`src/rtl/enc16_4_scan.sv`:
```
// Sequential 16-to-4 encoder: accepts a request vector and emits the index of each set bit, one per beat.
// Build option ENC_MSB_FIRST_EN reverses the scan order (highest set bit first).
module enc16_4_scan #(
  parameter int WIDTH = 16,
  parameter int IDXW  = 4
) (
  input  logic             clk,
  input  logic             rst,
  input  logic             En,
  input  logic             in_valid,
  output logic             in_ready,
  input  logic [WIDTH-1:0] D,
  output logic             out_valid,
  input  logic             out_ready,
  output logic [IDXW-1:0]  W,
  output logic             last,
  output logic             none,
  output logic [IDXW:0]    cnt
);

  typedef enum logic {IDLE, EMIT} state_t;

  state_t           state;
  logic [WIDTH-1:0] p;
  logic [IDXW:0]    cnt_q;
  logic             z;
  logic [IDXW-1:0]  w_q;
  logic             last_q;
  logic [WIDTH-1:0] pick;
  logic [WIDTH-1:0] p_next;

  // Index of the bit that is emitted next from vector v (0 when v is empty).
  function automatic logic [IDXW-1:0] scan_idx(input logic [WIDTH-1:0] v);
    logic [IDXW-1:0] idx;
    idx = '0;
`ifdef ENC_MSB_FIRST_EN
    for (int i = 0; i < WIDTH; i++)
      if (v[i]) idx = IDXW'(i);
`else
    for (int i = WIDTH - 1; i >= 0; i--)
      if (v[i]) idx = IDXW'(i);
`endif
    return idx;
  endfunction

  function automatic logic [IDXW:0] popcount(input logic [WIDTH-1:0] v);
    logic [IDXW:0] c;
    c = '0;
    for (int i = 0; i < WIDTH; i++)
      c += {{IDXW{1'b0}}, v[i]};
    return c;
  endfunction

  function automatic logic at_most_one(input logic [WIDTH-1:0] v);
    return (v & (v - WIDTH'(1))) == '0;
  endfunction

  assign pick   = WIDTH'(1) << w_q;
  assign p_next = p & ~pick;

  assign in_ready  = !rst && En && (state == IDLE);
  assign out_valid = !rst && (state == EMIT);
  assign W         = out_valid ? w_q : '0;
  assign last      = out_valid && last_q;
  assign none      = out_valid && z;
  assign cnt       = cnt_q;

  // Beat registers are precomputed one step ahead so outputs never depend on
  // the live handshake inputs and hold steady through back-pressure.
  always_ff @(posedge clk) begin
    if (rst) begin
      state  <= IDLE;
      p      <= '0;
      cnt_q  <= '0;
      z      <= 1'b0;
      w_q    <= '0;
      last_q <= 1'b0;
    end else begin
      unique case (state)
        IDLE: begin
          if (in_valid && in_ready) begin
            p      <= D;
            cnt_q  <= popcount(D);
            z      <= (D == '0);
            w_q    <= scan_idx(D);
            last_q <= at_most_one(D);
            state  <= EMIT;
          end
        end
        EMIT: begin
          if (out_ready) begin
            if (last_q) begin
              state  <= IDLE;
              p      <= '0;
              z      <= 1'b0;
              w_q    <= '0;
              last_q <= 1'b0;
            end else begin
              p      <= p_next;
              w_q    <= scan_idx(p_next);
              last_q <= at_most_one(p_next);
            end
          end
        end
        default: state <= IDLE;
      endcase
    end
  end

endmodule

```
`config.mk`:
```
export PLATFORM = asap7
export DESIGN_NAME = enc16_4_scan
export DESIGN_NICKNAME = d
export VERILOG_FILES = /design/src/rtl/enc16_4_scan.sv
export SDC_FILE = /design/constraint.sdc
export NUM_CORES = 1
export LEC_CHECK = 0
export BUFFER_PORTS_ARGS = -buffer_cell BUFx2_ASAP7_75t_R
export CORE_MARGIN = 1
export CORE_UTILIZATION = 30
export CORNER = TC
export DETAILED_ROUTE_END_ITERATION = 8
export HOLD_SLACK_MARGIN = 2.0
export PLACE_DENSITY = 0.48
export SETUP_SLACK_MARGIN = 40.0
export SLEW_MARGIN = 30
export SYNTH_ARGS = -nofsm -noshare
export SYNTH_HDL_FRONTEND = slang
export SYNTH_SLANG_ARGS = --single-unit
```
`constraint.sdc`:
```
# times in ps, capacitances in fF
create_clock -name clk -period 910 [get_ports clk]
set_input_delay 182 -clock clk [delete_from_list [all_inputs] [get_ports clk]]
set_output_delay 182 -clock clk [all_outputs]
set_load 1 [all_outputs]
```
`asap7_excerpts/config.mk`:
```
# Excerpt of asap7/config.mk
# A value set with ?= is a default, which the design's own settings replace.
export DONT_USE_CELLS          = *x1p*_ASAP7* *xp*_ASAP7*
export DONT_USE_CELLS          += SDF* ICG*
export MIN_ROUTING_LAYER       ?= M2
export MIN_CLK_ROUTING_LAYER   ?= M4
export MAX_ROUTING_LAYER       ?= M7
```
`asap7_excerpts/tech.lef`:
```
# Excerpt of asap7/lef/asap7_tech_1x_201209.lef
LAYER M2
  TYPE ROUTING ;
  DIRECTION HORIZONTAL ;
  WIDTH 0.018 ;
  PITCH 0.045 0.036 ;
END M2
LAYER M3
  TYPE ROUTING ;
  DIRECTION VERTICAL ;
  PITCH 0.036 ;
  WIDTH 0.018 ;
END M3
LAYER M4
  TYPE ROUTING ;
  DIRECTION HORIZONTAL ;
  PITCH 0.048 ;
  WIDTH 0.024 ;
END M4
LAYER M5
  TYPE ROUTING ;
  DIRECTION VERTICAL ;
  PITCH 0.048 ;
  WIDTH 0.024 ;
END M5
LAYER M6
  TYPE ROUTING ;
  DIRECTION HORIZONTAL ;
  PITCH 0.064 ;
  WIDTH 0.032 ;
END M6
LAYER M7
  TYPE ROUTING ;
  DIRECTION VERTICAL ;
  PITCH 0.064 ;
  WIDTH 0.032 ;
  TYPE ROUTING ;
  DIRECTION VERTICAL ;
END M7
# Excerpt of asap7/lef/asap7sc7p5t_28_R_1x_220121a.lef
SITE asap7sc7p5t
  CLASS CORE ;
  SIZE 0.054 BY 0.270 ;
END asap7sc7p5t
```
`asap7_excerpts/setRC.tcl`:
```
# Excerpt of asap7/setRC.tcl
# kohm/um and fF/um, for estimates until the routed wires are extracted.
set_layer_rc -layer M2 -resistance 4.62311E-02 -capacitance 1.84542E-01
set_layer_rc -layer M3 -resistance 3.63251E-02 -capacitance 1.53955E-01
set_layer_rc -layer M4 -resistance 2.03083E-02 -capacitance 1.89434E-01
set_layer_rc -layer M5 -resistance 1.93005E-02 -capacitance 1.71593E-01
set_layer_rc -layer M6 -resistance 1.18619E-02 -capacitance 1.76146E-01
set_layer_rc -layer M7 -resistance 1.25311E-02 -capacitance 1.47030E-01
set_wire_rc -signal -resistance 3.23151E-02 -capacitance 1.73323E-01
set_wire_rc -clock -resistance 5.13971E-02 -capacitance 1.44549E-01
```
`asap7_excerpts/cells.lib`:
```
/* Parts of the Liberty data used for synthesis and timing (excerpt, values as in the source).
   Cells: for some kinds of gate, the type with the most instances after synthesis of the first run.
   Some cells of the worst setup path after layout of the first run are included. Some of that
   path's arcs have their delay table, in full. Where several tables fit an arc's edges, the slowest
   sets its delay; tables that set no delay on this path are left out. The other tables are samples,
   cut to their first index points. Units and nominal conditions, the same in each file, are given
   once. Other cells, attributes and tables are omitted. */
/* asap7/lib/NLDM/asap7sc7p5t_AO_RVT_TT_nldm_211120.lib.gz */
library (asap7sc7p5t_AO_RVT_TT_nldm_211120) {
  delay_model : table_lookup;
  capacitive_load_unit (1,ff);
  leakage_power_unit : "1pW";
  time_unit : "1ps";
  voltage_unit : "1V";
  nom_temperature : 25;
  nom_voltage : 0.7;
  operating_conditions (PVT_0P7V_25C) {
    process : 1;
    temperature : 25;
    voltage : 0.7;
  }
  cell (AO221x1_ASAP7_75t_R) {
    area : 0.1458;
    leakage_power () {
      value : 116.07;
    }
    pin (Y) {
      direction : output;
      function : "(A1 * A2) + (B1 * B2) + (C)";
    }
    pin (A1) {
      direction : input;
      capacitance : 0.47191;
      rise_capacitance : 0.464921;
      fall_capacitance : 0.47191;
    }
    pin (A2) {
      direction : input;
      capacitance : 0.437606;
      rise_capacitance : 0.435392;
      fall_capacitance : 0.437606;
    }
    pin (B1) {
      direction : input;
      capacitance : 0.517836;
      rise_capacitance : 0.517645;
      fall_capacitance : 0.517836;
    }
    pin (B2) {
      direction : input;
      capacitance : 0.484954;
      rise_capacitance : 0.484954;
      fall_capacitance : 0.479405;
    }
    pin (C) {
      direction : input;
      capacitance : 0.481658;
      rise_capacitance : 0.475252;
      fall_capacitance : 0.481658;
    }
  }
}
/* asap7/lib/NLDM/asap7sc7p5t_INVBUF_RVT_TT_nldm_220122.lib.gz */
library (asap7sc7p5t_INVBUF_RVT_TT_nldm_211120) {
  lu_table_template (delay_template_7x7_x1) {
    variable_1 : input_net_transition;
    variable_2 : total_output_net_capacitance;
  }
  cell (INVx1_ASAP7_75t_R) {
    area : 0.04374;
    leakage_power () {
      value : 51.1588;
    }
    pin (Y) {
      direction : output;
      function : "!A";
      timing () {
        related_pin : "A";
        timing_sense : negative_unate;
        timing_type : combinational;
        cell_fall (delay_template_7x7_x1) {
          index_1 ("5, 10, 20, 40, 80, 160, 320");
          index_2 ("0.72, 1.44, 2.88, 5.76, 11.52, 23.04, 46.08");
          values ( \
            "6.00518, 8.39622, 13.0781, 22.4237, 41.1426, 78.379, 153.031", \
            "7.71302, 10.1596, 14.8368, 24.1492, 42.761, 80.0613, 154.617", \
            "10.1061, 13.3743, 18.4017, 27.697, 46.399, 83.5346, 158.105", \
            "13.269, 17.8226, 24.5832, 35.049, 53.655, 90.7296, 165.181", \
            "17.3575, 23.7179, 33.1966, 47.1425, 68.0362, 105.158, 179.514", \
            "22.5185, 31.2389, 44.3655, 63.7283, 92.1292, 134.491, 208.906", \
            "28.6074, 40.4989, 58.5851, 85.3283, 124.678, 182.428, 267.697" \
          );
        }
      }
    }
    pin (A) {
      direction : input;
      capacitance : 0.619928;
      rise_capacitance : 0.619928;
      fall_capacitance : 0.619647;
    }
  }
}
/* asap7/lib/NLDM/asap7sc7p5t_OA_RVT_TT_nldm_211120.lib.gz */
library (asap7sc7p5t_OA_RVT_TT_nldm_211120) {
  cell (OA211x2_ASAP7_75t_R) {
    area : 0.11664;
    leakage_power () {
      value : 158.446;
    }
    pin (Y) {
      direction : output;
      function : "(A1 * B * C) + (A2 * B * C)";
    }
    pin (A1) {
      direction : input;
      capacitance : 0.488092;
      rise_capacitance : 0.483123;
      fall_capacitance : 0.488092;
    }
    pin (A2) {
      direction : input;
      capacitance : 0.516908;
      rise_capacitance : 0.516651;
      fall_capacitance : 0.516908;
    }
    pin (B) {
      direction : input;
      capacitance : 0.393812;
      rise_capacitance : 0.393812;
      fall_capacitance : 0.387549;
    }
    pin (C) {
      direction : input;
      capacitance : 0.404454;
      rise_capacitance : 0.404454;
      fall_capacitance : 0.395856;
    }
  }
}
/* asap7/lib/NLDM/asap7sc7p5t_SEQ_RVT_TT_nldm_220123.lib */
library (asap7sc7p5t_SEQ_RVT_TT_nldm_220123) {
  power_lut_template (passive_power_template_7x1) {
    variable_1 : input_transition_time;
  }
  cell (DFFHQNx1_ASAP7_75t_R) {
    area : 0.2916;
    leakage_power () {
      value : 229.737;
    }
    pin (QN) {
      direction : output;
      function : "IQN";
    }
    pin (CLK) {
      direction : input;
      capacitance : 0.474736;
      rise_capacitance : 0.474467;
      fall_capacitance : 0.474736;
      internal_power () {
        when : "(!D * !QN)";
        fall_power (passive_power_template_7x1) {
          index_1 ("5, 10");
          values ( \
            "0.573837, 0.570405" \
          );
        }
      }
    }
    pin (D) {
      direction : input;
      capacitance : 0.558822;
      rise_capacitance : 0.558822;
      fall_capacitance : 0.555706;
    }
    ff (IQN,IQNN) {
      clocked_on : "CLK";
      next_state : "!D";
    }
  }
}
/* asap7/lib/NLDM/asap7sc7p5t_SIMPLE_RVT_TT_nldm_211120.lib.gz */
library (asap7sc7p5t_SIMPLE_RVT_TT_nldm_211120) {
  lu_table_template (delay_template_7x7_x1) {
    variable_1 : input_net_transition;
    variable_2 : total_output_net_capacitance;
  }
  cell (FAx1_ASAP7_75t_R) {
    area : 0.20412;
    pin (CON) {
      direction : output;
      function : "(!A * !B) + (!A * !CI) + (!B * !CI)";
    }
    pin (SN) {
      direction : output;
      function : "(A * B * !CI) + (A * !B * CI) + (!A * B * CI) + (!A * !B * !CI)";
      timing () {
        related_pin : "CON";
        timing_sense : negative_unate;
        timing_type : combinational_rise;
        when : "(!A * !B * CI)";
        cell_rise (delay_template_7x7_x1) {
          index_1 ("5, 10, 20, 40, 80, 160, 320");
          index_2 ("0.72, 1.44, 2.88, 5.76, 11.52, 23.04, 46.08");
          values ( \
            "11.3629, 15.6546, 24.1002, 40.8407, 74.2294, 140.948, 274.355", \
            "13.0573, 17.3881, 25.8742, 42.6323, 76.0433, 142.76, 276.17", \
            "16.4957, 20.8847, 29.4125, 46.2346, 79.7015, 146.428, 279.796", \
            "21.7195, 27.3014, 36.4748, 53.2985, 86.8538, 153.598, 286.905", \
            "28.6751, 36.5068, 48.7636, 67.9296, 101.257, 168.126, 301.116", \
            "38.0815, 48.506, 65.2343, 91.3944, 130.421, 197.487, 330.008", \
            "50.9761, 65.1134, 87.426, 123.191, 176.527, 255.725, 386.726" \
          );
        }
      }
    }
    pin (A) {
      direction : input;
      capacitance : 1.82696;
      rise_capacitance : 1.82329;
      fall_capacitance : 1.82696;
    }
    pin (B) {
      direction : input;
      capacitance : 1.99671;
      rise_capacitance : 1.99586;
      fall_capacitance : 1.99671;
    }
    pin (CI) {
      direction : input;
      capacitance : 1.49446;
      rise_capacitance : 1.4923;
      fall_capacitance : 1.49446;
    }
  }
  cell (NOR2x1_ASAP7_75t_R) {
    area : 0.08748;
    leakage_power () {
      value : 82.0628;
    }
    pin (Y) {
      direction : output;
      function : "(!A * !B)";
    }
    pin (A) {
      direction : input;
      capacitance : 1.00136;
      rise_capacitance : 0.963743;
      fall_capacitance : 1.00136;
    }
    pin (B) {
      direction : input;
      capacitance : 1.01718;
      rise_capacitance : 1.01718;
      fall_capacitance : 1.01471;
    }
  }
}
```
After elaboration in Yosys (flattened, before gate mapping)
Cells that the tools add are included.
Widths: inputs -> output; s select.
{ "op_classes": {"n_shift": 1, "n_bitwise": 5, "eq_ne": 3, "add_sub_neg": 17, "reduce_logical": 13, "muxes": 53} }
{ "op_table": {"columns": ["cell", "count"], "rows": [
  ["$mux 4", 36],
  ["$add 5x1->5", 11],
  ["$and 16x16->16", 3],
  ["$logic_not 16->1", 3],
  ["$mux 16", 3],
  ["$pmux 16 s2", 1],
  ["$sub 16x1->16 const B", 2],
  ["$not 16->16", 1],
  ["$shl 1x4->16 const A", 1],
  ["$mux 1", 9],
  ["$pmux 4 s2", 1],
  ["$logic_and 1x1->1", 6],
  ["$pmux 1 s2", 3],
  ["$add 4x1->5", 1],
  ["$add 3x1->4", 1],
  ["$ne 2x1->1 const B", 2],
  ["$reduce_and 2->1", 2],
  ["$add 2x1->3", 1],
  ["$reduce_and 3->1", 1],
  ["$add 1x1->2", 1],
  ["$ne 2x2->1 const B", 1],
  ["$logic_not 1->1", 1],
  ["$not 1->1", 1]
]} }
{ "word_totals": {"out_inout_bits": 13, "elab_cells": 98, "register_bits": 28, "input_bits": 21} }

Logic depth before layout (Yosys ltp)
Gate-level depths: netlist of the first run.
{ "depth": {"ltp_word": 22, "ltp_mapped": 13, "mapped_depth_nobuf": 13} }

Least setup slack after synthesis of the first run
Ideal clock, no wire load.
{ "synth_path": {"kind": "input port to flip-flop", "startpoint": "input D[1]", "endpoint": "register cnt_q[2] (netlist: cnt[2])", "path_slack_ps": 285.3, "t_arrival_ps": 606.2, "setup_ps": 18.6, "path_stages": 10, "path_buffers": 0, "cell_sequence": "FAx1 -> FAx1 -> INVx1 -> FAx1 -> INVx1 -> FAx1 -> AND2x2 -> FAx1 -> FAx1 -> OA21x2"} }
{ "synth_between": {"elab_chain_cells": 15} }
{ "synth_rtl": {"columns": ["item", "line_no", "rtl"], "rows": [
  ["from (decl)", "12", "input logic [WIDTH-1:0] D,"],
  ["$add 1x1->2", "50", "c += {{IDXW{1'b0}}, v[i]};"],
  ["$add 2x1->3", "50", null],
  ["$add 3x1->4", "50", null],
  ["$add 4x1->5", "50", null],
  ["$add 5x1->5 (11 in series)", "50", null],
  ["to (signal assigned)", "83", "cnt_q <= popcount(D);"],
  ["to (decl)", "25", "logic [IDXW:0] cnt_q;"]
]} }
Every way passes these cells.
A chain may end at the register's enable or synchronous reset.

Worst setup path after layout of the first run
Ends and elaborated chain as after synthesis.

Use of the excerpt's cells after synthesis of the first run
{ "synth_cells_by_type": {"columns": ["lib_cell", "count", "area_um2"], "rows": [
  ["INVx1", 65, 2.843],
  ["DFFHQNx1", 28, 8.165],
  ["OA211x2", 26, 3.033],
  ["AO221x1", 19, 2.770],
  ["NOR2x1", 17, 1.487],
  ["FAx1", 10, 2.041],
  ["other types (35)", 171, 18.692],
  ["all cells", 336, 39.031]
]} }

Cell delays on the worst setup path of the routed design of the first run
Loads are pin plus wire capacitance. Wire resistance can move a delay away from a plain table lookup.
{ "layout_launch": {"kind": "input port to flip-flop", "port_arrival_ps": 182.0} }
{ "layout_path_arcs": {"columns": ["lib_cell", "arc", "edges", "wire_delay_in_ps", "in_slew_ps", "fanout", "load_cap_fF", "arc_delay_ps"], "rows": [
  ["BUFx2", "A->Y", "fall->fall", 0.1, 0.2, 7, 6.42, 25.7],
  ["FAx1", "B->CON", "fall->rise", 1.1, 27.7, 4, 3.84, 52.4],
  ["FAx1", "CON->SN", "rise->fall", 0.0, 85.7, 1, 2.05, 35.7],
  ["FAx1", "B->CON", "fall->rise", 0.1, 64.7, 3, 2.61, 54.7],
  ["FAx1", "CON->SN", "rise->fall", 0.0, 71.0, 1, 0.67, 22.2],
  ["INVx1", "A->Y", "fall->rise", 0.1, 29.5, 1, 2.12, 20.9],
  ["FAx1", "B->CON", "rise->fall", 0.2, 26.0, 1, 1.91, 29.4],
  ["FAx1", "CON->SN", "fall->rise", 0.0, 38.2, 1, 0.69, 21.0],
  ["INVx1", "A->Y", "rise->fall", 0.1, 35.9, 1, 1.60, 17.6],
  ["FAx1", "CI->CON", "fall->rise", 0.2, 19.7, 1, 1.87, 32.2],
  ["FAx1", "CON->SN", "rise->fall", 0.0, 52.0, 2, 1.51, 25.8],
  ["AND2x2", "A->Y", "fall->fall", 0.1, 49.4, 1, 1.62, 34.8],
  ["FAx1", "CI->CON", "fall->rise", 0.1, 11.8, 2, 2.30, 33.2],
  ["FAx1", "CI->CON", "rise->fall", 0.2, 60.4, 1, 1.13, 31.7],
  ["FAx1", "CON->SN", "fall->rise", 0.0, 37.2, 1, 0.60, 20.1],
  ["OA21x2", "A1->Y", "rise->rise", 0.0, 39.1, 1, 0.63, 29.1]
]} }
{ "layout_path_end": {"t_arrival_ps": 670.5, "required_time_ps": 957.5, "path_slack_ps": 287.0} }

==> results of run 1 <==
-- cells by family (layout without fill, tap and decap cells) --
logic type / Yosys count / in the layout / synth area share [%]
AOI/OAI and AO/OA: 115 / 115 / 37.1
and+or+nand+nor: 93 / 93 / 22.5
buffers and inverters: 83 / 104 / 11.6
DFF: 28 / 28 / 20.9
adders and majority gates: 12 / 12 / 5.90
xor gates and xnor gates: 5 / 5 / 2.05
-- sequential cells by signal (all words and copies together) (netlist names) --
signal	cells
w_q	4
cnt	5
state	1
z	1
last_q	1
p	16
-- cells in the mapped netlist --
cell type | count | share of area [%]
AO221x1_ASAP7_75t_R | 19 | 7.1
AOI211x1_ASAP7_75t_R | 2 | 0.90
OA21x2_ASAP7_75t_R | 16 | 4.2
AO33x2_ASAP7_75t_R | 3 | 1.1
OAI22x1_ASAP7_75t_R | 1 | 0.37
NOR3x1_ASAP7_75t_R | 1 | 0.41
AND3x1_ASAP7_75t_R | 7 | 1.6
OAI21x1_ASAP7_75t_R | 7 | 2.1
OA31x2_ASAP7_75t_R | 1 | 0.56
BUFx2_ASAP7_75t_R | 9 | 1.7
OR3x1_ASAP7_75t_R | 12 | 2.7
OR4x1_ASAP7_75t_R | 9 | 2.4
NAND2x1_ASAP7_75t_R | 8 | 1.8
INVx1_ASAP7_75t_R | 65 | 7.3
AND3x4_ASAP7_75t_R | 1 | 0.52
OR2x2_ASAP7_75t_R | 13 | 2.9
AO22x1_ASAP7_75t_R | 2 | 0.67
AOI21x1_ASAP7_75t_R | 6 | 1.8
OA211x2_ASAP7_75t_R | 26 | 7.8
BUFx12f_ASAP7_75t_R | 1 | 0.67
AND4x1_ASAP7_75t_R | 6 | 1.6
AO21x2_ASAP7_75t_R | 4 | 1.0
AO32x1_ASAP7_75t_R | 4 | 1.2
AND4x2_ASAP7_75t_R | 1 | 0.30
DFFHQNx1_ASAP7_75t_R | 28 | 21
XNOR2x2_ASAP7_75t_R | 3 | 1.2
MAJx2_ASAP7_75t_R | 2 | 0.67
NAND3x1_ASAP7_75t_R | 1 | 0.41
AO31x2_ASAP7_75t_R | 6 | 3.6
XOR2x2_ASAP7_75t_R | 2 | 0.82
FAx1_ASAP7_75t_R | 10 | 5.2
BUFx6f_ASAP7_75t_R | 2 | 0.75
BUFx3_ASAP7_75t_R | 4 | 0.90
NOR2x1_ASAP7_75t_R | 17 | 3.8
INVx2_ASAP7_75t_R | 2 | 0.30
AND2x4_ASAP7_75t_R | 2 | 0.75
AO222x2_ASAP7_75t_R | 1 | 0.45
AND2x2_ASAP7_75t_R | 15 | 3.4
AOI221x1_ASAP7_75t_R | 1 | 0.52
AOI22x1_ASAP7_75t_R | 1 | 0.37
AO21x1_ASAP7_75t_R | 15 | 3.4
-- worst register-to-register path: cells and delay by family (launching register included) --
| kind | cells | stage delay, ps |
|---|---|---|
| AND/OR/NAND/NOR | 1 | 68 |
| AO/OA/AOI/OAI | 3 | 128 |
| buffers and inverters | 2 | 121 |
| flip-flops | 1 | 126 |
-- per-stage QoR --
| stage | util (%) | instances | worst slack, ps | hold WS (ps) |
|---|---|---|---|---|
| final | 34.0 | 439 | 287 | 63.2 |
| after CTS | 34.0 | 439 | 283 | 64.0 |
| after global placement | 33.7 | 435 | 228 | 64.2 |
| after global routing | 34.0 | 439 | 261 | 65.4 |
| after floorplan | - | 336 | 285 | 61.3 |
| after detailed placement | 33.7 | 435 | 215 | 64.5 |
-- final cells by class --
| cell class | count | area, um2 | share of cell area (%) |
|---|---|---|---|
| Multi-Input combinational cell | 225 | 26.3 | 61.8 |
| Sequential cell | 28 | 8.16 | 19.1 |
| Inverter | 67 | 2.96 | 6.94 |
| Timing Repair Buffer | 33 | 2.41 | 5.64 |
| Tap cell | 82 | 2.39 | 5.61 |
| Clock buffer | 3 | 0.306 | 0.718 |
| Clock inverter | 1 | 0.0729 | 0.171 |
-- placed cells by master, fill, tap and decap left out --
| master | synthesis | routed |
|---|---|---|
| AND2x2_ASAP7_75t_R | 15 | 15 |
| AND2x4_ASAP7_75t_R | 2 | 2 |
| AND3x1_ASAP7_75t_R | 7 | 7 |
| AND3x4_ASAP7_75t_R | 1 | 1 |
| AND4x1_ASAP7_75t_R | 6 | 6 |
| AND4x2_ASAP7_75t_R | 1 | 1 |
| AO21x1_ASAP7_75t_R | 15 | 15 |
| AO21x2_ASAP7_75t_R | 4 | 4 |
| AO221x1_ASAP7_75t_R | 19 | 19 |
| AO222x2_ASAP7_75t_R | 1 | 1 |
| AO22x1_ASAP7_75t_R | 2 | 2 |
| AO31x2_ASAP7_75t_R | 6 | 6 |
| AO32x1_ASAP7_75t_R | 4 | 4 |
| AO33x2_ASAP7_75t_R | 3 | 3 |
| AOI211x1_ASAP7_75t_R | 2 | 2 |
| AOI21x1_ASAP7_75t_R | 6 | 6 |
| AOI221x1_ASAP7_75t_R | 1 | 1 |
| AOI22x1_ASAP7_75t_R | 1 | 1 |
| BUFx2_ASAP7_75t_R | 9 | 33 |
| BUFx4_ASAP7_75t_R | 0 | 3 |
| DFFHQNx1_ASAP7_75t_R | 28 | 28 |
| FAx1_ASAP7_75t_R | 10 | 10 |
| INVx1_ASAP7_75t_R | 65 | 65 |
| INVx2_ASAP7_75t_R | 2 | 2 |
| INVx3_ASAP7_75t_R | 0 | 1 |
| MAJx2_ASAP7_75t_R | 2 | 2 |
| NAND2x1_ASAP7_75t_R | 8 | 8 |
| NAND3x1_ASAP7_75t_R | 1 | 1 |
| NOR2x1_ASAP7_75t_R | 17 | 17 |
| NOR3x1_ASAP7_75t_R | 1 | 1 |
| OA211x2_ASAP7_75t_R | 26 | 26 |
| OA21x2_ASAP7_75t_R | 16 | 16 |
| OA31x2_ASAP7_75t_R | 1 | 1 |
| OAI21x1_ASAP7_75t_R | 7 | 7 |
| OAI22x1_ASAP7_75t_R | 1 | 1 |
| OR2x2_ASAP7_75t_R | 13 | 13 |
| OR3x1_ASAP7_75t_R | 12 | 12 |
| OR4x1_ASAP7_75t_R | 9 | 9 |
| XNOR2x2_ASAP7_75t_R | 3 | 3 |
| XOR2x2_ASAP7_75t_R | 2 | 2 |
-- power by group through the flow --
stage	logic (W)	registers, W	clock network (W)
global placement	0.0000676	0.0000483	0
finish	0.0000679	0.0000467	0.0000190
floorplan	0.0000621	0.0000455	0
detailed placement	0.0000680	0.0000483	0
CTS	0.0000682	0.0000466	0.0000194
global route	0.0000711	0.0000471	0.0000206
-- per-layer routing --
metal  share of wire [%]  wire [um]
M4                   7.0         68
M5                   2.6         25
M3                    48        469
M6                     0          0
M7                     0          0
M2                    42        415
-- worst paths after layout --
kind	from	depth (start not counted)	slack, ps	endpoint
setup reg to reg	state	6	458	w_q[0]
hold reg to reg	cnt[3]	2	63	cnt[3]
hold / removal	cnt[3]	2	63	cnt[3]
setup / recovery	D[1]	11	287	cnt[2]
==> qor.txt, run 1 <==
ROUTE
------------------------------------------------------------------------------------
Count of vias placed by the detailed router ...........................         3172
Pre-antenna DRT Iters .................................................            4
Number of DRC violations after detailed routing .......................            0
Total routed wirelength ...............................................       978 um
DRC violation total after the first TritonRoute iteration .............           86
Number of nets still failing antenna checks after routing .............            0
Routed WL per cell ....................................................      2.23 um
Via-to-Cell Ratio .....................................................         7.23

STA
------------------------------------------------------------------------------------
Number of setup violations in the final report ........................            0
Maximum clock frequency ...............................................     1610 MHz
Fin Setup TNS .........................................................         0 ps
Fin. max-slew vios ....................................................            0
Final Hold Violating Endpoints ........................................            0
Worst slew pin tran ...................................................       167 ps
Final worst-path cycle share ..........................................        68.5%
Relative slew slack ...................................................        47.7%
Clk_skew ..............................................................      3.35 ps
Final critical delay including setup and external delays ..............       623 ps
Setup repair after global routing missed its margin ...................           no

CLOCK TREE
------------------------------------------------------------------------------------
Clock Path Buffers ....................................................            2
CTS clock-pin slew for the worst setup and hold paths .................        32 ps
Cts bufs inserted .....................................................            3
TritonCTS clock tree ..................................................        built
Insertion delay of the later-clocked pin in the worst-skew pair .......        58 ps
Post-cts hold buffer count ............................................            0
Setup bufs post-CTS ...................................................            0
Number of clock sinks .................................................           28
CTS H-tree lvls .......................................................            1
Clock tree root buffer cell ........................................... BUFx4_ASAP7_75t_R
Number of cells upsized or downsized after cts ........................            0

SYNTHESIS
------------------------------------------------------------------------------------
Cell area after synthesis .............................................     39.0 um2
#FFs+latches synth ....................................................           28
Sequential area share after synthesis .................................        20.9%
Distinct cells, synth .................................................           41
Syn Area/Cell .........................................................    0.116 um2
Net count after synthesis .............................................          367
Number of warning messages in the yosys log ...........................            1
Synthesized instance count ............................................          336

PWR
------------------------------------------------------------------------------------
Fraction of power spent switching nets ................................        39.3%
Net switching power figure ............................................  0.0000525 W
Proportion of power drawn by the clock network ........................        14.2%
Worst vdd ir ..........................................................     0.618 mV
Sequential fraction of design power ...................................        35.0%
Final Total Pwr .......................................................   0.000134 W
Pwr dens ..............................................................  3130 nW/um2
Pint ..................................................................  0.0000810 W
Relative contribution of combinational cells to total power ...........        50.8%
Leakage power of the design ...........................................      33.1 nW

SETUP PATH
------------------------------------------------------------------------------------
Delay of the slowest critical-path stage ..............................        88 ps
Crit Path Category ....................................................    in -> reg
Most repeated library cell on the critical path ....................... FAx1_ASAP7_75t_R
Data required time at the worst endpoint ..............................       958 ps
Element type at the critical path start ...............................    input pin
Cell breakdown of the critical path ................................... BUFx2 > FAx1 > FAx1 > INVx1 > FAx1 > INVx1 > FAx1 > AND2x2 > FAx1 > FAx1 > OA21x2
Largest delay contributor family on the critical path .................  adder cells
Count of buffering cells on the critical path with inverters included .            3
Worst EP arrival ......................................................       670 ps
Critical path fanouts, max ............................................            7
Critical Path Sink Type ...............................................     register
Max stage delay cell, worst path ...................................... FAx1_ASAP7_75t_R

WORST HOLD PATH
------------------------------------------------------------------------------------
Type of the worst min-delay path ......................................   reg -> reg

FINAL LAYOUT
------------------------------------------------------------------------------------
Share of cells above drive strength 1 .................................        37.8%
Layout Nets ...........................................................          389
Filler instances ......................................................          675
Cell area after layout ................................................     42.6 um2
Ant. Diodes ...........................................................            0
Area added between synthesis and finish ...............................        9.26%

RUN STATUS
------------------------------------------------------------------------------------
Result of the run ..................................................... finished, final reports clean

GLOBAL ROUTE
------------------------------------------------------------------------------------
Global-route wire length before repair ................................      1500 um
Number of global-route vias before repair .............................         2833
Routing usage on M4 ...................................................        1.25%
Global-route congestion overflow total ................................            0
Most crowded layer after global routing ...............................           M2
Overall fraction of global-route tracks in use ........................        6.72%
M2 track utilization from global routing ..............................        16.1%
Largest net degree at the start of global routing .....................           27
M3 capacity usage during global routing ...............................        13.4%

PLACED DESIGN
------------------------------------------------------------------------------------
HPWL after DPL ........................................................       748 um
Final RePlAce weighted congestion .....................................        0.555
Number of port buffers ................................................           33
Placed instance area ..................................................     42.3 um2

DIE
------------------------------------------------------------------------------------
Initial cell density of the core ......................................        31.1%
Die span in x .........................................................      13.4 um
Site row count ........................................................           41
CORE AREA .............................................................      126 um2
Vert. Die Dim .........................................................      13.4 um
Overall die area ......................................................      180 um2
# IOs .................................................................           34

JOB
------------------------------------------------------------------------------------
Max Cap Viol ..........................................................            0

(Power assumes the default switching activity.)
==> inputs of run 2 (changes only) <==
- clock period: 910 -> 590 ps (I/O delays scaled with it)
==> run 2 against run 1 <==
Register-to-register slack got worse by 250 ps. Global-route usage rose by 0.14 points. Total power rose by 58%.
==> qor.txt, run 2 (synthesis gave the netlist of run 1 again) <==
ROUTE
------------------------------------------------------------------------------
Total routed wirelength .........................................      1010 um
Count of vias placed by the detailed router .....................         3271
Via-to-Cell Ratio ...............................................         7.19
Routed WL per cell ..............................................      2.21 um
Number of nets still failing antenna checks after routing .......            0
Number of DRC violations after detailed routing .................            0
Pre-antenna DRT Iters ...........................................            5
DRC violation total after the first TritonRoute iteration .......          102

SETUP PATH
------------------------------------------------------------------------------
Most repeated library cell on the critical path ................. FAx1_ASAP7_75t_R
Worst reg2reg endpoint ..........................................       w_q[3]
Critical path fanouts, max ......................................            7
Data required time at the worst endpoint ........................       639 ps
Delay of the slowest critical-path stage ........................        79 ps
Critical Path Sink Type .........................................     register
Worst setup path endpoint .......................................       cnt[2]
Max stage delay cell, worst path ................................ FAx1_ASAP7_75t_R
Cell breakdown of the critical path ............................. BUFx2 > FAx1 > FAx1 > INVx1 > FAx1 > INVx1 > FAx1 > AND2x2 > FAx1 > FAx1 > OA21x2
Worst r2r path cells ............................................            7
Worst setup startpoint ..........................................         D[1]
Worst EP arrival ................................................       577 ps
Element type at the critical path start .........................    input pin
Crit Path Category ..............................................    in -> reg
Worst r2r src ...................................................        state
Register-to-register setup slack ................................       204 ps

FINAL LAYOUT
------------------------------------------------------------------------------
Most frequent cells in the layout ............................... 65 x INVx1_ASAP7_75t_R, 33 x BUFx2_ASAP7_75t_R, 28 x DFFHQNx1_ASAP7_75t_R
Layout Nets .....................................................          405
Max reg flops ...................................................           16
Register with the highest flop count ............................            p
Area added between synthesis and finish .........................        12.8%
Share of cells above drive strength 1 ...........................        40.5%
Ant. Diodes .....................................................            0
Most common cell after layout, fill and taps aside .............. INVx1_ASAP7_75t_R

RUN STATUS
------------------------------------------------------------------------------
Result of the run ............................................... finished, final reports clean

CLOCK TREE
------------------------------------------------------------------------------
Cts bufs inserted ...............................................            3
Post-cts hold buffer count ......................................            0
CTS clock-pin slew for the worst setup and hold paths ...........        34 ps
Number of cells upsized or downsized after cts ..................            0
TritonCTS clock tree ............................................        built
Number of clock sinks ...........................................           28
Insertion delay of the later-clocked pin in the worst-skew pair .        58 ps
CTS H-tree lvls .................................................            1
Clock Path Buffers ..............................................            2
Clock tree root buffer cell ..................................... BUFx4_ASAP7_75t_R

GLOBAL ROUTE
------------------------------------------------------------------------------
Most crowded layer after global routing .........................           M2
M3 capacity usage during global routing .........................        13.9%
Global-route wire length before repair ..........................      1570 um
Routing usage on M4 .............................................        1.32%
Largest net degree at the start of global routing ...............           27
M2 track utilization from global routing ........................        16.3%
Overall fraction of global-route tracks in use ..................        6.86%
Global-route congestion overflow total ..........................            0
Number of global-route vias before repair .......................         3035

STA
------------------------------------------------------------------------------
Worst slew pin tran .............................................       149 ps
Relative slew slack .............................................        53.5%
Maximum clock frequency .........................................     1890 MHz
Final worst-path cycle share ....................................        89.5%
Final Hold Violating Endpoints ..................................            0
Final Hold Slack ................................................      64.1 ps
Number of setup violations in the final report ..................            0
Final critical delay including setup and external delays ........       528 ps
Setup repair after global routing missed its margin .............           no
Clk_skew ........................................................      4.69 ps
Fin Setup TNS ...................................................         0 ps
Fin. max-slew vios ..............................................            0

DIE
------------------------------------------------------------------------------
CORE AREA .......................................................      126 um2
Die span in x ...................................................      13.4 um
Vert. Die Dim ...................................................      13.4 um
Initial cell density of the core ................................        31.1%
# IOs ...........................................................           34
Overall die area ................................................      180 um2
Site row count ..................................................           41

PLACED DESIGN
------------------------------------------------------------------------------
Number of port buffers ..........................................           33
HPWL after DPL ..................................................       755 um
Final RePlAce weighted congestion ...............................        0.552

PWR
------------------------------------------------------------------------------
Pwr dens ........................................................  4790 nW/um2
Leakage power of the design .....................................      34.7 nW
Worst vdd ir ....................................................     0.989 mV

JOB
------------------------------------------------------------------------------
Max Cap Viol ....................................................            0

WORST HOLD PATH
------------------------------------------------------------------------------
Type of the worst min-delay path ................................   reg -> reg

-- run 2: cell types whose count changed in the layout (fill, tap and decap cells not counted), sizes merged --
cell | previous run | this run
BUF | 36 | 52
-- run 2: report_power, final --
part / internal (W) / switching, W
logic: 0.0000556 / 0.0000551
registers: 0.0000636 / 0.00000721
clock network: 0.0000101 / 0.0000196
-- run 2: area by class of cell --
class | instances | area, um2
fill | 660 | 81.5
inverter | 67 | 2.96
sequential | 28 | 8.16
multi-input combinational | 225 | 26.3
timing repair buffer | 49 | 3.81
clock buffer | 3 | 0.306
clock inverter | 1 | 0.0729
tap | 82 | 2.39
-- run 2: timing repair --
action / in CTS / in global routing
setup endpoints to repair: 1 / 3
setup buffers: 0 / 5
pin swaps: 1 / 3
cloned: 0 / 0
-- run 2: worst min-delay path by stage --
stage / slack (ps) / start / cells past startpoint / to
after floorplan: 61 / cnt[3] / 2 / cnt[3]
after global placement: 64 / cnt[3] / 2 / cnt[3]
after detailed placement: 63 / cnt[3] / 2 / cnt[3]
after CTS: 64 / cnt[3] / 2 / cnt[3]
after global routing: 67 / cnt[3] / 2 / cnt[3]
final: 64 / cnt[3] / 2 / cnt[3]
-- run 2: per-layer routing --
metal	wire length (um)	vias to the layer above
M7	0	-
M6	0	0
M5	25	0
M4	73	23
M3	492	159
M2	413	1841
M1	-	1248
-- run 2: critical path, delay by kind of cell --
kind	cells	cell delay, ps
adder cells (fa/ha/maj)	6	330
buffers and inverters	3	64
AND/OR/NAND/NOR	1	32
AO/OA/AOI/OAI	1	29
-- run 2: per-stage QoR --
| stage | setup slack [ps] | instance area [um2] | instances | util (%) | total power [W] |
|---|---|---|---|---|---|
| after floorplan | 34.5 | 39.0 | 336 | - | 0.000166 |
| after global placement | -17.1 | 43.2 | 446 | 34.4 | 0.000183 |
| after detailed placement | -30.0 | 43.2 | 446 | 34.4 | 0.000183 |
| after CTS | 41.3 | 43.6 | 450 | 34.7 | 0.000211 |
| after global routing | 37.9 | 44.0 | 455 | 35.1 | 0.000219 |
| final | 62.0 | 44.0 | 455 | 35.1 | 0.000211 |
==> inputs of run 3 (changes only) <==
- ABC_AREA: default -> 1
- CORE_ASPECT_RATIO: default -> 2
- PLACE_DENSITY: 0.48 -> 0.49
==> run 3 against run 2 <==
Cell count grew 6.8%. Sequential power is 0.7% lower. Total power about the same. Largest power group unchanged. Highest routed layer unchanged.
==> qor.txt, run 3 <==
GLOBAL ROUTE
---------------------------------------------------------------------------------
Global-route wire length before repair .............................      1450 um
Global-route congestion overflow total .............................            0
Overall fraction of global-route tracks in use .....................        6.65%
Largest net degree at the start of global routing ..................           21
Number of global-route vias before repair ..........................         2855

DIE
---------------------------------------------------------------------------------
CORE AREA ..........................................................      124 um2
Vert. Die Dim ......................................................      17.9 um
Initial cell density of the core ...................................        30.6%
Overall die area ...................................................      179 um2
# IOs ..............................................................           34
Site row count .....................................................           58
Die span in x ......................................................      9.97 um

SYNTHESIS
---------------------------------------------------------------------------------
Synth top area cells ............................................... DFFHQNx1_ASAP7_75t_R 21%, OA21x2_ASAP7_75t_R 7.2%, INVx1_ASAP7_75t_R 6.4%, AO21x1_ASAP7_75t_R 6.2%, NAND2x1_ASAP7_75t_R 6.0%
Cell area after synthesis ..........................................     38.1 um2
Distinct cells, synth ..............................................           38
Number of warning messages in the yosys log ........................            1
Library cell occupying the most area in the post-synthesis netlist . DFFHQNx1_ASAP7_75t_R
Sequential area share after synthesis ..............................        21.4%
Most instantiated cells after synthesis ............................ 56 x INVx1_ASAP7_75t_R, 28 x DFFHQNx1_ASAP7_75t_R, 27 x AO21x1_ASAP7_75t_R, 27 x OA21x2_ASAP7_75t_R, 26 x NAND2x1_ASAP7_75t_R
Most numerous cell in the Yosys netlist ............................ INVx1_ASAP7_75t_R
Synthesized instance count .........................................          333
Main flop type after synthesis ..................................... DFFHQNx1_ASAP7_75t_R
Net count after synthesis ..........................................          364
Fraction of registers with async set or reset after synthesis ......           0%
Syn Area/Cell ......................................................    0.114 um2
#FFs+latches synth .................................................           28
Share of the synthesized area in the top cell type .................        21.4%

SETUP PATH
---------------------------------------------------------------------------------
Worst EP arrival ...................................................       583 ps
Crit Path Category .................................................    in -> reg
Critical path fanouts, max .........................................            2
Register-to-register setup slack ...................................       205 ps
Worst r2r path cells ...............................................            6
Data required time at the worst endpoint ...........................       635 ps
Element type at the critical path start ............................    input pin
Worst r2r src ......................................................        state
Worst reg2reg endpoint .............................................            z
Critical Path Sink Type ............................................     register

STA
---------------------------------------------------------------------------------
Fin Setup TNS ......................................................         0 ps
Final Hold Slack ...................................................      53.7 ps
Final critical delay including setup and external delays ...........       538 ps
Final Hold Violating Endpoints .....................................            0
Number of setup violations in the final report .....................            0
Worst slew pin tran ................................................       143 ps
Setup repair after global routing missed its margin ................          yes
Final critical-path setup slack ....................................      52.0 ps
Final worst-path cycle share .......................................        91.2%
Maximum clock frequency ............................................     1860 MHz
Fin. max-slew vios .................................................            0
Relative slew slack ................................................        55.4%
Clk_skew ...........................................................      3.13 ps

CLOCK TREE
---------------------------------------------------------------------------------
CTS H-tree lvls ....................................................            1
Clock tree root buffer cell ........................................ BUFx4_ASAP7_75t_R
CTS clock-pin slew for the worst setup and hold paths ..............        28 ps
Number of clock sinks ..............................................           28
Cts bufs inserted ..................................................            3
TritonCTS clock tree ...............................................        built
Insertion delay of the later-clocked pin in the worst-skew pair ....        57 ps
Clock Path Buffers .................................................            2

FINAL LAYOUT
---------------------------------------------------------------------------------
Final core utilization .............................................        35.7%
Max reg flops ......................................................           16
Share of cells above drive strength 1 ..............................        37.3%
Ant. Diodes ........................................................            0
Cell area after layout .............................................     44.4 um2
Register with the highest flop count ...............................            p
Most common cell after layout, fill and taps aside ................. INVx1_ASAP7_75t_R
Most frequent cells in the layout .................................. 55 x INVx1_ASAP7_75t_R, 30 x BUFx2_ASAP7_75t_R, 28 x DFFHQNx1_ASAP7_75t_R
Layout Nets ........................................................          403
Area added between synthesis and finish ............................        16.6%

PLACED DESIGN
---------------------------------------------------------------------------------
Placed instance area ...............................................     43.6 um2
Final RePlAce weighted congestion ..................................        0.525
Number of port buffers .............................................           33
HPWL after DPL .....................................................       822 um
Pre-CTS worst setup slack ..........................................     -42.6 ps

ROUTE
---------------------------------------------------------------------------------
Total routed wirelength ............................................       951 um
Number of DRC violations after detailed routing ....................            0
Via-to-Cell Ratio ..................................................         5.96
Count of vias placed by the detailed router ........................         2895
Pre-antenna DRT Iters ..............................................            3
Number of nets still failing antenna checks after routing ..........            0
Routed WL per cell .................................................      1.96 um
DRC violation total after the first TritonRoute iteration ..........           35

WORST HOLD PATH
---------------------------------------------------------------------------------
Worst hold path startpoint .........................................       cnt[1]
Type of the worst min-delay path ...................................   reg -> reg
Hold Path Cell Cnt .................................................            1
Destination of the worst hold path .................................       cnt[1]

PWR
---------------------------------------------------------------------------------
Worst vdd ir .......................................................     0.908 mV
Pwr dens ...........................................................  4750 nW/um2
Leakage power of the design ........................................      34.7 nW

JOB
---------------------------------------------------------------------------------
Max Cap Viol .......................................................            0

RUN STATUS
---------------------------------------------------------------------------------
Result of the run .................................................. finished, final reports clean

run 3: cell count changes after synthesis, sizes merged, moves of 6 or more:
| cell | change |
|---|---|
| NAND2 | +21 |
| OA211 | -15 |
| OR2 | -13 |
| AO221 | -12 |
| AO21 | +11 |
| OA21 | +11 |
| AOI21 | +9 |
| AOI221 | +9 |
| OR4 | -8 |
| AND4 | -7 |
| OR3 | -7 |
| AO31 | -6 |
run 3: how the worst max path moves through the flow:
stage	slack, ps	start	cells after the start	to
6_report	52	D[13]	13	cnt[3]
5_1_grt	31	D[5]	14	cnt[3]
4_1_cts	41	D[11]	13	cnt[3]
3_5_place_dp	-43	D[13]	13	cnt[3]
3_3_place_gp	-42	D[13]	13	cnt[3]
2_1_floorplan	9	D[7]	14	cnt[3]
run 3: layer usage:
layer | global-route usage (%) | wire [um] | part of all wire, % | vias to the layer above
M7 | 0 | 0 | 0 | -
M6 | 0 | 0 | 0 | 0
M5 | 2.04 | 28 | 2.9 | 0
M4 | 0.823 | 32 | 3.4 | 29
M3 | 18.0 | 614 | 65 | 94
M2 | 10.3 | 276 | 29 | 1603
M1 | - | - | - | 1169
run 3: timing repair:
action                                  in CTS  in global routing
setup buffers                                0                  3
resized for setup                            0                  8
pin swaps                                    6                  4
endpoints found under the setup margin       2                  2
hold buffers                                 0                  0
run 3: cells by family after synthesis:
group / after synthesis / share of synthesized area [%]
AOI/OAI and AO/OA: 119 / 36.6
xor gates and xnor gates: 5 / 2.11
adders and majority gates: 10 / 5.36
buffers and inverters: 82 / 12.1
DFF: 28 / 21.4
and+or+nand+nor: 89 / 22.4
run 3: cell type report:
class / instances / area, um2
Multi-Input combinational cell: 223 / 25.3
Tap cell: 116 / 3.38
Timing Repair Buffer: 50 / 4.08
Fill cell: 695 / 79.9
Inverter: 66 / 3.18
Clock buffer: 3 / 0.306
Sequential cell: 28 / 8.16
run 3: stage by stage:
| stage | total power [W] | instances |
|---|---|---|
| 3_5_place_dp | 0.000184 | 480 |
| 2_1_floorplan | 0.000166 | 333 |
| 3_3_place_gp | 0.000184 | 480 |
| 5_1_grt | 0.000219 | 486 |
| 4_1_cts | 0.000208 | 483 |
| 6_report | 0.000211 | 486 |
run 3: critical path, stage by stage:
cell and delay [ps]:
BUFx6f_ASAP7_75t_R 14, FAx1_ASAP7_75t_R 58, BUFx3_ASAP7_75t_R 24, FAx1_ASAP7_75t_R 60, INVx1_ASAP7_75t_R 23, FAx1_ASAP7_75t_R 50
INVx1_ASAP7_75t_R 19, FAx1_ASAP7_75t_R 58, AND2x2_ASAP7_75t_R 32, FAx1_ASAP7_75t_R 33, FAx1_ASAP7_75t_R 30, XOR2x2_ASAP7_75t_R 39
AO32x1_ASAP7_75t_R 23
run 3: power by group:
part | internal, W | switching, W
combinational | 0.0000530 | 0.0000611
sequential | 0.0000645 | 0.00000578
clock | 0.00000939 | 0.0000173
